`src/rtl/proc_trace_pkg.sv`:
```
// ============================================================================
// Module      : proc_trace_pkg
// Description : Shared record type and widths for the processor trace buffer.
// Revision    : 1.0 - initial release
// ============================================================================
`default_nettype none

package proc_trace_pkg;

    typedef struct packed {
        logic [31:0] addr;
        logic [31:0] data;
    } trace_rec_t;

    localparam int TRACE_REC_W = 64;
    localparam int DROP_CNT_W  = 16;

endpackage

`default_nettype wire

```
`src/rtl/proc_trace_buf_mem.sv`:
```
// ============================================================================
// Module      : proc_trace_buf_mem
// Description : DEPTH-entry trace record storage, one synchronous write port
//               and one combinational read port. Contents are not reset.
// Revision    : 1.0 - initial release
// ============================================================================
`default_nettype none

module proc_trace_buf_mem
    import proc_trace_pkg::*;
#(
    parameter int DEPTH = 8,
    parameter int AW    = $clog2(DEPTH)
) (
    input  logic          clk,
    input  logic          wen,
    input  logic [AW-1:0] waddr,
    input  trace_rec_t    wdata,
    input  logic [AW-1:0] raddr,
    output trace_rec_t    rdata
);

    trace_rec_t r_mem [DEPTH];

    always_ff @(posedge clk) begin
        if (wen) begin
            r_mem[waddr] <= wdata;
        end
    end

    assign rdata = r_mem[raddr];

endmodule

`default_nettype wire

```
`src/rtl/proc_trace_buffer.sv`:
```
// ============================================================================
// Module      : proc_trace_buffer
// Description : Trace-port capture FIFO with val/rdy drain and drop reporting.
//               Optional drop counter built when PROC_TRACE_BUF_DROP_CNT_EN
//               is defined; otherwise drop_count reads as zero.
// Revision    : 1.0 - initial release
// ============================================================================
`default_nettype none

module proc_trace_buffer
    import proc_trace_pkg::*;
#(
    parameter  int DEPTH = 8,
    localparam int AW    = $clog2(DEPTH)
) (
    input  logic                  clk,
    input  logic                  rst,
    input  logic                  trace_val,
    input  logic [31:0]           trace_addr,
    input  logic [31:0]           trace_data,
    output logic                  out_val,
    input  logic                  out_rdy,
    output logic [31:0]           out_addr,
    output logic [31:0]           out_data,
    output logic [AW:0]           count,
    output logic                  full,
    output logic                  empty,
    output logic                  overflow,
    output logic [DROP_CNT_W-1:0] drop_count
);

    localparam logic [AW-1:0] c_ptr_one  = AW'(1);
    localparam logic [AW:0]   c_cnt_one  = (AW+1)'(1);
    localparam logic [AW:0]   c_cnt_full = (AW+1)'(DEPTH);

    logic [AW-1:0] r_wr_ptr;
    logic [AW-1:0] r_rd_ptr;
    logic [AW:0]   r_count;
    logic          r_overflow;

    logic          w_push;
    logic          w_pop;
    logic          w_drop;
    trace_rec_t    w_wr_rec;
    trace_rec_t    w_rd_rec;

    assign full     = (r_count == c_cnt_full);
    assign empty    = (r_count == '0);
    assign count    = r_count;
    assign overflow = r_overflow;
    assign out_val  = !empty;

    // A full buffer still accepts a record when the head leaves in the same cycle.
    assign w_pop  = out_val & out_rdy;
    assign w_push = trace_val & (!full | w_pop);
    assign w_drop = trace_val & full & !w_pop;

    assign w_wr_rec.addr = trace_addr;
    assign w_wr_rec.data = trace_data;

    proc_trace_buf_mem #(
        .DEPTH (DEPTH),
        .AW    (AW)
    ) u_mem (
        .clk   (clk),
        .wen   (w_push),
        .waddr (r_wr_ptr),
        .wdata (w_wr_rec),
        .raddr (r_rd_ptr),
        .rdata (w_rd_rec)
    );

    assign out_addr = w_rd_rec.addr;
    assign out_data = w_rd_rec.data;

    always_ff @(posedge clk or posedge rst) begin
        if (rst) begin
            r_wr_ptr   <= '0;
            r_rd_ptr   <= '0;
            r_count    <= '0;
            r_overflow <= 1'b0;
        end else begin
            if (w_push) begin
                r_wr_ptr <= r_wr_ptr + c_ptr_one;
            end
            if (w_pop) begin
                r_rd_ptr <= r_rd_ptr + c_ptr_one;
            end
            case ({w_push, w_pop})
                2'b10:   r_count <= r_count + c_cnt_one;
                2'b01:   r_count <= r_count - c_cnt_one;
                default: r_count <= r_count;
            endcase
            if (w_drop) begin
                r_overflow <= 1'b1;
            end
        end
    end

`ifdef PROC_TRACE_BUF_DROP_CNT_EN
    localparam logic [DROP_CNT_W-1:0] c_drop_max = '1;
    localparam logic [DROP_CNT_W-1:0] c_drop_one = DROP_CNT_W'(1);

    logic [DROP_CNT_W-1:0] r_drop_cnt;

    always_ff @(posedge clk or posedge rst) begin
        if (rst) begin
            r_drop_cnt <= '0;
        end else if (w_drop && (r_drop_cnt != c_drop_max)) begin
            r_drop_cnt <= r_drop_cnt + c_drop_one;
        end
    end

    assign drop_count = r_drop_cnt;
`else
    assign drop_count = '0;
`endif

endmodule

`default_nettype wire

```
`config.mk`:
```
export PLATFORM = asap7
export DESIGN_NAME = proc_trace_buffer
export DESIGN_NICKNAME = d
export VERILOG_FILES = /design/src/rtl/proc_trace_pkg.sv /design/src/rtl/proc_trace_buf_mem.sv /design/src/rtl/proc_trace_buffer.sv
export SDC_FILE = /design/constraint.sdc
export NUM_CORES = 1
export LEC_CHECK = 0
export BUFFER_PORTS_ARGS = -buffer_cell BUFx2_ASAP7_75t_R
export CORE_UTILIZATION = 61
export CORNER = WC
export CTS_CLUSTER_DIAMETER = 50
export DETAILED_ROUTE_END_ITERATION = 6
export GPL_TIMING_DRIVEN = 1
export HOLD_SLACK_MARGIN = 8.0
export PLACE_DENSITY = 0.82
export SKIP_LAST_GASP = 1
export SYNTH_ARGS = -nofsm -noshare
export SYNTH_HDL_FRONTEND = slang
export SYNTH_HIERARCHICAL = 1
export SYNTH_MINIMUM_KEEP_SIZE = 0
export SYNTH_SLANG_ARGS = --single-unit
```
`constraint.sdc`:
```
# times in ps, capacitances in fF
create_clock -name clk -period 580 [get_ports clk]
set_input_delay 29 -clock clk [delete_from_list [all_inputs] [get_ports clk]]
set_output_delay 29 -clock clk [all_outputs]
set_load 0.5 [all_outputs]
```
* Word-level counts from Yosys, hierarchy flattened *
Memory sizes are Yosys's and may differ from the RTL's.
Cells that the tools add are included.

operators by class
  $add $sub $neg = 4
  eq/ne operators = 3
  mux-type cells = 3
  bitwise logic cells = 5
  reduce and logical (&&, ||, !) cells = 5

operators by type and width
  kind                                                                   count
  4-bit case mux with 2 select lines                                     1
  3-bit by 1-bit adder with 3-bit output, second input constant          2
  4-bit by 1-bit adder with 4-bit output, second input constant          1
  1-bit bitwise AND                                                      4
  4-bit equality test, second input constant                             1
  4-bit logical NOT                                                      1
  4-bit by 1-bit subtractor with 4-bit output, second input constant     1
  1-bit logical NOT                                                      3
  2-bit by 1-bit equality test with 1-bit output, second input constant  1
  2-bit equality test, second input constant                             1
  1-bit two-way mux                                                      2
  2-bit nonzero test                                                     1
  1-bit OR                                                               1

storage, ports and cells
  flip-flop bits (word level) = 11
  memory bits (writable) = 512
  input port bits = 68
  output and inout port bits = 88
  logic and storage cells = 25
  memories kept = 1

memories
  name         depth  width  read ports  clocked after memory_dff  write ports  RTL line                  text
  u_mem.r_mem  8      64     1           0                         1            proc_trace_buf_mem.sv:23  trace_rec_t r_mem [DEPTH];

* Logic depth before layout (Yosys ltp) *
Gate-level depths: netlist (run 1).

  word-level depth = 7
  gate-level depth with buffers = 10
  gate-level depth less buffers = 7

* By module *
The synthesis (run 1) kept the hierarchy.

modules (own cells, without submodules)
  module              times used  cells each  area each (um^2)  seq. area each (um^2)
  proc_trace_buf_mem  1           2,579       331.360           149.299
  proc_trace_buffer   1           89          11.372            4.170

* Worst setup path after synthesis (run 1) *
Ideal clock, no wire load.

  kind = flip-flop to flip-flop
  start = register r_count[1], in the netlist count[1]
  end = memory u_mem/r_mem[6][43] in the netlist's numbering
  library setup time = 28.3 ps
  arrival time = 472.1 ps
  data required time = 551.7 ps
  slack = 79.6 ps
  cell stages (with the launch flop) = 10
  buffers on the path = 2
  period minus slack after synthesis = 500.4 ps
  path through = DFFASRHQNx1 -> NAND3x1 -> OR3x1 -> AND2x2 -> INVx1 -> OR4x1 -> BUFx3 -> BUFx3 -> NAND2x1 -> OA21x2

on the way
  word-level cells in the longest chain between the ends = 7
  elaborated cells on any way between the ends = 9
  classes of those cells = eq/ne (1); mux (2); bitwise (3); reduce/logical (3)

RTL lines
  item                                       RTL line                  text
  start: declaration                         proc_trace_buffer.sv:38   logic [AW:0] r_count;
  start signal: assignment                   proc_trace_buffer.sv:90   2'b10: r_count <= r_count + c_cnt_one;
  start signal: assignment                   proc_trace_buffer.sv:91   2'b01: r_count <= r_count - c_cnt_one;
  start signal: assignment                   proc_trace_buffer.sv:92   default: r_count <= r_count;
  4-bit logical NOT                          proc_trace_buffer.sv:48   assign empty = (r_count == '0);
  1-bit logical NOT                          proc_trace_buffer.sv:51   assign out_val = !empty;
  1-bit bitwise AND                          proc_trace_buffer.sv:54   assign w_pop = out_val & out_rdy;
  1-bit OR *                                 proc_trace_buffer.sv:55   assign w_push = trace_val & (!full | w_pop);
  1-bit bitwise AND *                        proc_trace_buffer.sv:55
  net w_push                                 proc_trace_buffer.sv:41   logic w_push;
  1-bit two-way mux *                        proc_trace_buf_mem.sv:26  if (wen) begin
  1-bit two-way mux (implied by the code) *  proc_trace_buf_mem.sv:27  r_mem[waddr] <= wdata;
  end: declaration                           proc_trace_buf_mem.sv:23

The timed path passes the listed nets; every way through them passes the cells marked *.

* Final worst setup path (run 1) *
  start = register r_rd_ptr[0]
  end = output port out_data[23]

on the way
  word-level cells in the longest chain between the ends = 1

RTL lines
  item                      RTL line                 text
  start: declaration        proc_trace_buffer.sv:37  logic [AW-1:0] r_rd_ptr;
  start signal: assignment  proc_trace_buffer.sv:87  r_rd_ptr <= r_rd_ptr + c_ptr_one;
  memory read 8 x 64 bit    --
  end: declaration          proc_trace_buffer.sv:24  output logic [31:0] out_data,

No other way between the ends.

==> metrics.md, run 1 <==
| Metric | Value |
|---|---|
| Status | `finished with violations` |
| Failing checks | `setup timing` |
| Internal power consumption | `3270 µW` |
| Switching power total | `1580 µW` |
| Final Cycle Share | `102%` |
| Initial Utilization | `61.7%` |
| Final hold vios | `0` |
| Tightest Hold Check Type | `in -> reg` |
| Vias in the first global route | `21953` |
| FF+latch count, synth | `523` |
| GRT Total Usage | `11.7%` |
| Switching Fraction | `32.5%` |
| Clock tree buffer depth | `3` |
| Leakage | `4.45 µW` |
| RR Endpoint | `u_mem/r_mem[6][36]` |
| Drt first-iter violations | `588` |
| Final setup violation count | `31` |
| Relative slew margins | `41.7%` |
| Synthesis Warnings | `33` |
| Worst hold slack | `12.0 ps` |
| Worst-path cell chain | `INVx4 -> BUFx12f -> BUFx12f -> BUFx12f -> NAND2x1 -> OA211x2 -> OR4x1 -> BUFx3` |
| Async SR Flop Fraction | `2.10%` |
| Nets@finish | `3118` |
| Critical path fanouts, max | `7` |
| Post-route DRC | `0` |
| Commonest cells after routing, fill and taps aside | `DFFHQNx1, BUFx2, AO21x1, NOR2x1, NAND2x1` |
| H-tree depth | `1` |
| Mapped Area | `343 µm²` |
| Detail Route Antenna Nets | `0` |
| R2R cell count | `8` |
| CP required | `551 ps` |
| Pin count of the biggest net entering global routing | `49` |
| Slowest-stage cell, CP | `DFFASRHQNx1` |
| Placed Instance Area | `346 µm²` |
| Clock buffer count from CTS | `28` |
| Combinational power share | `46.6%` |
| Area grow syn2layout | `13.2%` |
| Routed length per instance | `2.11 µm` |
| Die area | `661 µm²` |
| Worst Hold Path EP | `u_mem/r_mem[1][45]` |
| Total Power | `4850 µW` |
| Setup CP Type | `reg -> out` |
| Num ports | `156` |
| CORE AREA | `556 µm²` |
| GPL Wtd Cong | `0.538` |
| Synthesized area per cell | `0.128 µm²` |
| RR Startpoint | `count[2]` |
| DRT Wirelength | `6860 µm` |
| Distinct cells, synth | `33` |
| IO buf count | `139` |
| Max Slew Vio Count | `0` |
| R2r setup slk | `39 ps` |
| Max cap viols | `0` |
| Number of diodes | `0` |
| Fin crit period | `593 ps` |
| Vias per cell | `7.35` |
| Worst hold path cell count | `5` |
| GR Overflow Total | `0` |
| Num Clock Sinks | `523` |
| Seq pwr share | `40.7%` |
| Slew at the pin closest to its max-slew limit | `187 ps` |
| Detailed Routing Iterations Pass 1 | `4` |
| Top FF cell, synth | `DFFHQNx1` |
| CTS root buffer | `BUFx8` |
| Sequential share of the synthesized area | `44.8%` |
| Die Height | `25.7 µm` |
| CP Buf/Inv Count | `5` |
| Clk slew on worst S/H paths | `26 ps` |
| Max Freq | `1.69 GHz` |
| Syn Inst Count | `2668` |
| Crit-path max cell delay | `111 ps` |
| Share of cells above drive strength 1 | `30.5%` |
| Top delay family on crit path | `buffers and inverters` |
| Util after Layout | `69.8%` |
| Peak supply drop | `4120 µV` |
| Worst setup SP type | `register` |
| Most common cell after layout, fill and taps aside | `DFFHQNx1` |
| Site row count | `87` |
| Clk Latency, worst-skew pair | `143 ps` |
| RSZ-0062 raised after global routing | `yes` |
| PwrDens | `12500 nW/µm²` |
| Worst Setup Slack, final | `-12.8 ps` |
| Clock share of power | `12.7%` |
| Fin area | `388 µm²` |
| Global-route wire length before repair | `10600 µm` |
| Hold_sp | `trace_addr[13]` |
| Clk_skew | `15.5 ps` |
| CTS tree | `built` |
| Worst EP arrival | `564 ps` |
| Crit. End Element | `output pin` |
| Hpwl dp | `4000 µm` |
| Via Count | `23843` |
| Die X | `25.7 µm` |
| Cell mode on critical path | `BUFx12f` |
[tightest hold or removal path, delay by kind of cell]
kind / cells / cell delay [ps]
compound gates: 1 / 35
buf+inv: 4 / 112
[worst max path at each step]
stage                      from            endpoint  slack (ps)  cells after the start
CTS                 r_rd_ptr[0]         out_data[0]         -13                      7
finish              r_rd_ptr[0]        out_data[23]         -13                      8
global route        r_rd_ptr[0]        out_data[23]         -27                      8
global placement       count[2]   u_mem/r_mem[6][7]          64                      8
floorplan              count[1]  u_mem/r_mem[6][43]          80                      9
detailed placement     count[2]  u_mem/r_mem[6][10]          58                      8
[flip-flops by register name (all words and copies together), names as in the netlist]
register / cells
r_rd_ptr: 3
overflow: 1
count: 4
u_mem/r_mem: 512
r_wr_ptr: 3
[cell type report]
class,instances,area [µm²]
fill,2576,168
tie,27,1.18
sequential,523,153
inverter,277,12.2
clock buffer,47,11.7
clock inverter,5,0.423
tap,174,5.07
multi-input combinational,1651,155
timing repair buffer,541,48.6
[timing repair]
action,CTS,global route
setup buffers,8,9
gates cloned,7,14
gates resized for setup,66,49
endpoints found under the hold margin,534,15
hold buffers,277,6
pin swaps,0,13
setup endpoints to repair,64,64
[Yosys cell counts (11+ instances only)]
master | instances | area, µm²
INVx1 | 276 | 12.1
DFFHQNx1 | 512 | 149
BUFx3 | 44 | 3.85
NAND2x1 | 322 | 28.2
AO21x1 | 451 | 39.5
DFFASRHQNx1 | 11 | 4.17
BUFx2 | 120 | 8.75
OR4x1 | 66 | 6.74
BUFx4f | 22 | 2.57
OA211x2 | 257 | 30.0
BUFx12f | 22 | 5.77
NOR2x1 | 453 | 39.6
OA21x2 | 65 | 6.63
[metal layers]
| metal | wire [µm] | global-route usage, % | up-vias |
|---|---|---|---|
| M7 | 0 | 0 | - |
| M6 | 0 | 0 | 0 |
| M5 | 130 | 1.86 | 0 |
| M4 | 677 | 1.71 | 138 |
| M3 | 3360 | 24.2 | 1427 |
| M2 | 2690 | 29.1 | 12821 |
| M1 | - | - | 9457 |
[cell families after synthesis]
kind of cell | Yosys count | synth area share [%]
adder cells (fa/ha/maj) | 1 | 0.0596
AO/OA/AOI/OAI | 778 | 22.4
AND/OR/NAND/NOR | 864 | 22.4
flip-flops | 523 | 44.8
other | 2 | 0.0255
XOR/XNOR | 8 | 0.379
buffers and inverters | 492 | 9.95
[power by group through the flow]
| stage | clock network, µW | registers, µW | logic, µW |
|---|---|---|---|
| 6_report | 615 | 1980 | 2260 |
| 3_3_place_gp | 0 | 1990 | 1960 |
| 4_1_cts | 616 | 1970 | 2170 |
| 2_1_floorplan | 0 | 1970 | 1760 |
| 5_1_grt | 641 | 2000 | 2370 |
| 3_5_place_dp | 0 | 2000 | 1990 |
[through the flow]
stage	std cells	setup WS [ps]	TNS [ps]
after CTS	3218	-12.8	-164
final	3245	-12.8	-164
after floorplan	2693	79.6	0
after global routing	3245	-27.3	-1089
after global placement	2874	63.9	0
after detailed placement	2874	58.0	0
Power figures use the tool's default switching activity.
==> inputs of run 2 (changes only) <==
- CELL_PAD_IN_SITES_DETAIL_PLACEMENT: unset -> 0
- CELL_PAD_IN_SITES_GLOBAL_PLACEMENT: unset -> 1
- CORE_UTILIZATION: 61 -> 49
- PLACE_DENSITY: 0.82 -> unset
- PLACE_DENSITY_LB_ADDON: unset -> 0.1
==> metrics.md, run 2 (synthesis gave the netlist of run 1 again) <==
| Metric | Value |
|---|---|
| Fin crit period | `601 ps (was 593 ps)` |
| Post-route DRC | `0 (unchanged)` |
| Crit. End Element | `output pin (unchanged)` |
| Clock tree buffer depth | `3 (unchanged)` |
| Non-filler cells, final | `3379 (was 3245)` |
| RR Startpoint | `count[2] (unchanged)` |
| Clk_skew | `18.7 ps (was 15.5 ps)` |
| PwrDens | `12400 nW/µm² (was 12500 nW/µm²)` |
| Max cap viols | `0 (unchanged)` |
| Number of diodes | `0 (unchanged)` |
| RSZ-0062 raised after global routing | `yes (unchanged)` |
| Final setup violation count | `60 (was 31)` |
| Routed length per instance | `2.16 µm (was 2.11 µm)` |
| Nets@finish | `3181 (was 3118)` |
| Num ports | `156 (unchanged)` |
| Final Cycle Share | `104% (was 102%)` |
| CTS tree | `built (unchanged)` |
| Crit-path max cell delay | `115 ps (was 111 ps)` |
| Final hold vios | `0 (unchanged)` |
| CORE AREA | `692 µm² (was 556 µm²)` |
| Drt first-iter violations | `450 (was 588)` |
| Setup CP Type | `reg -> out (unchanged)` |
| Die X | `28.4 µm (was 25.7 µm)` |
| Clock share of power | `13.4% (was 12.7%)` |
| Switching Fraction | `32.3% (was 32.5%)` |
| Failing checks | `setup timing (unchanged)` |
| Worst Setup Slack, final | `-20.5 ps (was -12.8 ps)` |
| Die area | `809 µm² (was 661 µm²)` |
| Biggest register | `u_mem/r_mem (unchanged)` |
| H-tree depth | `1 (unchanged)` |
| Worst-path cell chain | `INVx4 -> BUFx4f -> BUFx12f -> BUFx12f -> NAND2x1 -> OA211x2 -> OR4x1 -> BUFx2 (was INVx4 -> BUFx12f -> BUFx12f -> BUFx12f -> NAND2x1 -> OA211x2 -> OR4x1 -> BUFx3)` |
| Internal power consumption | `3350 µW (was 3270 µW)` |
| Slowest-stage cell, CP | `DFFASRHQNx1 (unchanged)` |
| Clk slew on worst S/H paths | `24 ps (was 26 ps)` |
| Share of cells above drive strength 1 | `32.2% (was 30.5%)` |
| Area grow syn2layout | `16.1% (was 13.2%)` |
| Hpwl dp | `4320 µm (was 4000 µm)` |
| Clk Latency, worst-skew pair | `149 ps (was 143 ps)` |
| Tightest Hold Check Type | `in -> reg (unchanged)` |
| GR Overflow Total | `0 (unchanged)` |
| Fill count | `3712 (was 2576)` |
| Num Clock Sinks | `523 (unchanged)` |
| Pin count of the biggest net entering global routing | `61 (was 49)` |
| Slew at the pin closest to its max-slew limit | `164 ps (was 187 ps)` |
| Cell mode on critical path | `BUFx12f (unchanged)` |
| Detail Route Antenna Nets | `0 (unchanged)` |
| Worst EP arrival | `572 ps (was 564 ps)` |
| GRT Total Usage | `10.5% (was 11.7%)` |
| CTS root buffer | `BUFx8 (unchanged)` |
| Hold_sp | `trace_addr[10] (was trace_addr[13])` |
| Critical path fanouts, max | `26 (was 7)` |
| Max Freq | `1.67 GHz (was 1.69 GHz)` |
| Crit path from | `r_rd_ptr[0] (unchanged)` |
| Clock buffer count from CTS | `30 (was 28)` |
| Peak supply drop | `4280 µV (was 4120 µV)` |
| Commonest cells after routing, fill and taps aside | `DFFHQNx1, BUFx2, NOR2x1, AO21x1, NAND2x1 (was DFFHQNx1, BUFx2, AO21x1, NOR2x1, NAND2x1)` |
| Leakage | `4.62 µW (was 4.45 µW)` |
| Relative slew margins | `48.9% (was 41.7%)` |
| Vias per cell | `7.00 (was 7.35)` |
| Vias in the first global route | `21784 (was 21953)` |
| Combinational power share | `46.7% (was 46.6%)` |
| Most common cell after layout, fill and taps aside | `DFFHQNx1 (unchanged)` |
| CP required | `551 ps (about the same)` |
| Global-route wire length before repair | `11200 µm (was 10600 µm)` |
| Switching power total | `1600 µW (was 1580 µW)` |
| GPL Wtd Cong | `0.539 (was 0.538)` |
| Site row count | `97 (was 87)` |
| Dpl cells | `2968 (was 2874)` |
| Max Slew Vio Count | `0 (unchanged)` |
| DRT Wirelength | `7310 µm (was 6860 µm)` |
| Total Power | `4950 µW (was 4850 µW)` |
| Initial Utilization | `49.6% (was 61.7%)` |
| Die Height | `28.4 µm (was 25.7 µm)` |
| Largest register FFs | `512 (unchanged)` |
| Worst setup SP type | `register (unchanged)` |
| Status | `finished with violations (unchanged)` |
| Detailed Routing Iterations Pass 1 | `4 (unchanged)` |
| Via Count | `23639 (was 23843)` |
| IO buf count | `139 (unchanged)` |
| Seq pwr share | `39.8% (was 40.7%)` |
[run 2: cell count changes in the layout (fill, tap and decap cells not counted), sizes merged]
cell | before | now
BUF | 588 | 647
INV | 282 | 288
[run 2: final timing paths]
check                                     endpoint  slack (ps)  cells past startpoint
min in group asynchronous                 overflow          22                      7
max in group asynchronous              r_rd_ptr[1]         514                      7
worst min-delay path            u_mem/r_mem[2][42]          15                      5
worst max-delay path                  out_data[30]         -21                      8
worst max register to register  u_mem/r_mem[3][53]          30                      9
worst min register to register  u_mem/r_mem[6][19]          98                      2
[run 2: layer usage]
layer / global-route usage [%] / wire length, µm
M7: 0 / 0
M6: 0 / 0
M5: 1.58 / 144
M4: 1.50 / 484
M3: 20.8 / 3420
M2: 27.1 / 3250
[run 2: critical path: cells and delay by family (launching register included)]
kind	cells	cell delay, ps
DFF	1	115
and+or+nand+nor	2	78
buffers and inverters	5	160
AOI/OAI and AO/OA	1	56
[run 2: repair_timing]
item                                    CTS  global route
setup buffers                            11             4
endpoints found under the setup margin   64            64
gates resized for setup                  94            69
hold buffers                            313             4
hold endpoints to repair                534             6
gates cloned                             11            12
pin swaps                                13            24
[run 2: layout make-up]
class	count	area, µm²	share of cell area [%]
multi-input combinational	1651	156	39.1
sequential	523	153	38.6
timing repair buffer	599	54.6	13.7
clock buffer	48	12.8	3.22
inverter	277	12.2	3.07
tap	243	7.09	1.78
tie	27	1.18	0.297
clock inverter	8	0.656	0.165
timing repair inverter	3	0.262	0.0659
[run 2: per-stage QoR]
step | hold WS, ps | setup TNS (ps) | setup WS (ps) | utilization [%] | instance area (µm²)
6_report | 14.6 | -837 | -20.5 | 57.5 | 398
5_1_grt | 8.22 | -2215 | -44.9 | 57.5 | 398
3_5_place_dp | 75.8 | 0 | 60.8 | 50.7 | 351
2_1_floorplan | 36.6 | 0 | 79.6 | - | 344
4_1_cts | 8.18 | -1419 | -33.8 | 56.8 | 393
3_3_place_gp | 75.3 | 0 | 64.8 | 50.7 | 351
[run 2: power by group through the flow]
stage / clock, µW / combinational (µW) / sequential, µW
after floorplan: 0 / 1760 / 1970
after global placement: 0 / 2020 / 2000
after detailed placement: 0 / 2030 / 2000
after CTS: 674 / 2230 / 1970
after global routing: 699 / 2440 / 2000
final: 666 / 2320 / 1970
==> inputs of run 3 (changes only) <==
- HOLD_SLACK_MARGIN: 8.0 -> 15.0
==> metrics.md, run 3 (synthesis gave the netlist of run 1 again) <==
| Metric | Value |
|---|---|
| Via Count | `23696 (was 23639)` |
| RSZ-0062 raised after global routing | `yes (unchanged)` |
| Clk slew on worst S/H paths | `25 ps (was 24 ps)` |
| Worst setup SP type | `register (unchanged)` |
| Global-route wire length before repair | `11200 µm (about the same)` |
| Commonest cells after routing, fill and taps aside | `DFFHQNx1, BUFx2, NOR2x1, AO21x1, NAND2x1 (unchanged)` |
| Crit-path max cell delay | `115 ps (about the same)` |
| Clock share of power | `13.4% (about the same)` |
| Clock buffer count from CTS | `30 (unchanged)` |
| Initial Utilization | `49.6% (unchanged)` |
| Worst Setup Slack, final | `-20.4 ps (was -20.5 ps)` |
| Failing checks | `setup timing (unchanged)` |
| Max Freq | `1.67 GHz (about the same)` |
| Post-route DRC | `0 (unchanged)` |
| Slowest-stage cell, CP | `DFFASRHQNx1 (unchanged)` |
| Share of cells above drive strength 1 | `32.6% (was 32.2%)` |
| Nets@finish | `3199 (was 3181)` |
| Largest register FFs | `512 (unchanged)` |
| Vias per cell | `6.98 (was 7.00)` |
| Detail Route Antenna Nets | `0 (unchanged)` |
| Number of diodes | `0 (unchanged)` |
| GR Overflow Total | `0 (unchanged)` |
| Hpwl dp | `4320 µm (unchanged)` |
| Status | `finished with violations (unchanged)` |
| R2r setup slk | `31 ps (was 30 ps)` |
| Drt first-iter violations | `494 (was 450)` |
| Die Height | `28.4 µm (unchanged)` |
| Site row count | `97 (unchanged)` |
| Switching Fraction | `32.3% (about the same)` |
| R2R cell count | `9 (unchanged)` |
| Peak supply drop | `4280 µV (about the same)` |
| Biggest register | `u_mem/r_mem (unchanged)` |
| Worst Hold Path EP | `u_mem/r_mem[3][13] (was u_mem/r_mem[2][42])` |
| Crit. End Element | `output pin (unchanged)` |
| RR Endpoint | `u_mem/r_mem[3][53] (unchanged)` |
| GRT Total Usage | `10.5% (about the same)` |
| RR Startpoint | `count[2] (unchanged)` |
| Die area | `809 µm² (unchanged)` |
| DRT Wirelength | `7320 µm (was 7310 µm)` |
| Worst hold path cell count | `5 (unchanged)` |
| Tightest Hold Check Type | `in -> reg (unchanged)` |
| Final setup violation count | `60 (unchanged)` |
| PwrDens | `12400 nW/µm² (about the same)` |
| Max Slew Vio Count | `0 (unchanged)` |
| Clk Latency, worst-skew pair | `148 ps (was 149 ps)` |
| Critical path fanouts, max | `6 (was 26)` |
| M4 WL post-DR | `494 µm (was 484 µm)` |
| Die X | `28.4 µm (unchanged)` |
| Routed length per instance | `2.16 µm (about the same)` |
| WL M3 | `3440 µm (was 3420 µm)` |
| Setup CP Type | `reg -> out (unchanged)` |
| Slew at the pin closest to its max-slew limit | `163 ps (was 164 ps)` |
| Final hold vios | `0 (unchanged)` |
| Num Clock Sinks | `523 (unchanged)` |
| Area grow syn2layout | `16.5% (was 16.1%)` |
| Detailed Routing Iterations Pass 1 | `4 (unchanged)` |
| Seq pwr share | `39.8% (about the same)` |
| Clock tree buffer depth | `3 (unchanged)` |
| Clk_skew | `17.8 ps (was 18.7 ps)` |
| Hold_sp | `trace_data[13] (was trace_addr[10])` |
| IO buf count | `139 (unchanged)` |
| Util after Layout | `57.7% (was 57.5%)` |
| Worst EP arrival | `571 ps (was 572 ps)` |
| CTS root buffer | `BUFx8 (unchanged)` |
| CTS tree | `built (unchanged)` |
| Pin count of the biggest net entering global routing | `61 (unchanged)` |
| Relative slew margins | `49.1% (was 48.9%)` |
| CORE AREA | `692 µm² (unchanged)` |
| GPL Wtd Cong | `0.539 (unchanged)` |
| Num ports | `156 (unchanged)` |
| Leakage | `4.63 µW (was 4.62 µW)` |
| WL M2 | `3250 µm (about the same)` |
| Internal power consumption | `3350 µW (about the same)` |
| CP required | `551 ps (about the same)` |
| Vias in the first global route | `21924 (was 21784)` |
| Most common cell after layout, fill and taps aside | `DFFHQNx1 (unchanged)` |
| Worst-path cell chain | `INVx4 -> BUFx4f -> BUFx12f -> BUFx3 -> NAND2x1 -> OA211x2 -> OR4x1 -> BUFx2 (was INVx4 -> BUFx4f -> BUFx12f -> BUFx12f -> NAND2x1 -> OA211x2 -> OR4x1 -> BUFx2)` |
| Switching power total | `1600 µW (about the same)` |
| Combinational power share | `46.8% (was 46.7%)` |
| Fin crit period | `600 ps (was 601 ps)` |
| H-tree depth | `1 (unchanged)` |
| Non-filler cells, final | `3397 (was 3379)` |
| Max cap viols | `0 (unchanged)` |
| Final Cycle Share | `104% (about the same)` |
| Dpl cells | `2968 (unchanged)` |
[run 3: cell types whose count changed in the layout (fill, tap and decap cells not counted)]
| cell | before | now |
|---|---|---|
| BUFx3 | 37 | 36 |
| BUFx4f | 11 | 12 |
| BUFx2 | 470 | 488 |
[run 3: through the flow]
step	instance area [µm²]	power (µW)	setup TNS [ps]	setup slack, ps	hold WS [ps]
after detailed placement	351	4030	0	60.8	75.8
final	399	4960	-792	-20.4	24.3
after CTS	394	4880	-1419	-33.8	15.9
after global routing	399	5140	-2215	-44.9	17.8
after global placement	351	4010	0	64.8	75.3
after floorplan	344	3730	0	79.6	36.6
[run 3: repair_timing]
item,4_1_cts,5_1_grt
pin swaps,13,24
resized for setup,94,70
setup endpoints to repair,64,64
cloned,11,12
endpoints found under the hold margin,534,2
hold buffers,334,1
setup buffers,11,4
[run 3: power groups by stage]
stage / Sequential (µW) / Combinational [µW] / Clock (µW)
2_1_floorplan: 1970 / 1760 / 0
3_3_place_gp: 2000 / 2020 / 0
3_5_place_dp: 2000 / 2030 / 0
4_1_cts: 1970 / 2230 / 674
5_1_grt: 2000 / 2440 / 699
6_report: 1970 / 2320 / 666
[run 3: layer usage]
metal	vias up	track usage, %	share of wire (%)
M1	9621	-	-
M2	12988	27.1	44
M3	960	20.9	47
M4	127	1.50	6.7
M5	0	1.57	2.0
M6	0	0	0
M7	-	0	0
[run 3: worst max-delay path by stage]
stage | start | endpoint | slack [ps] | cells past startpoint
after floorplan | count[1] | u_mem/r_mem[6][43] | 80 | 9
after global placement | count[2] | u_mem/r_mem[6][27] | 65 | 8
after detailed placement | count[2] | u_mem/r_mem[6][25] | 61 | 8
after CTS | r_rd_ptr[0] | out_data[13] | -34 | 7
after global routing | r_rd_ptr[0] | out_data[13] | -45 | 8
final | r_rd_ptr[0] | out_data[20] | -20 | 8
[run 3: cell type report]
cell class,instances,area (µm²)
sequential,523,153
timing repair buffer,617,55.9
multi-input combinational,1651,156
tap,243,7.09
fill,3724,292
tie,27,1.18
clock buffer,48,12.8
inverter,277,12.2
timing repair inverter,3,0.262
clock inverter,8,0.656
[run 3: critical path: cells and delay by family, from the launching register on]
| kind | cells | cell delay (ps) |
|---|---|---|
| buffers and inverters | 5 | 165 |
| flip-flops | 1 | 115 |
| AND/OR/NAND/NOR | 2 | 81 |
| AO/OA/AOI/OAI | 1 | 56 |
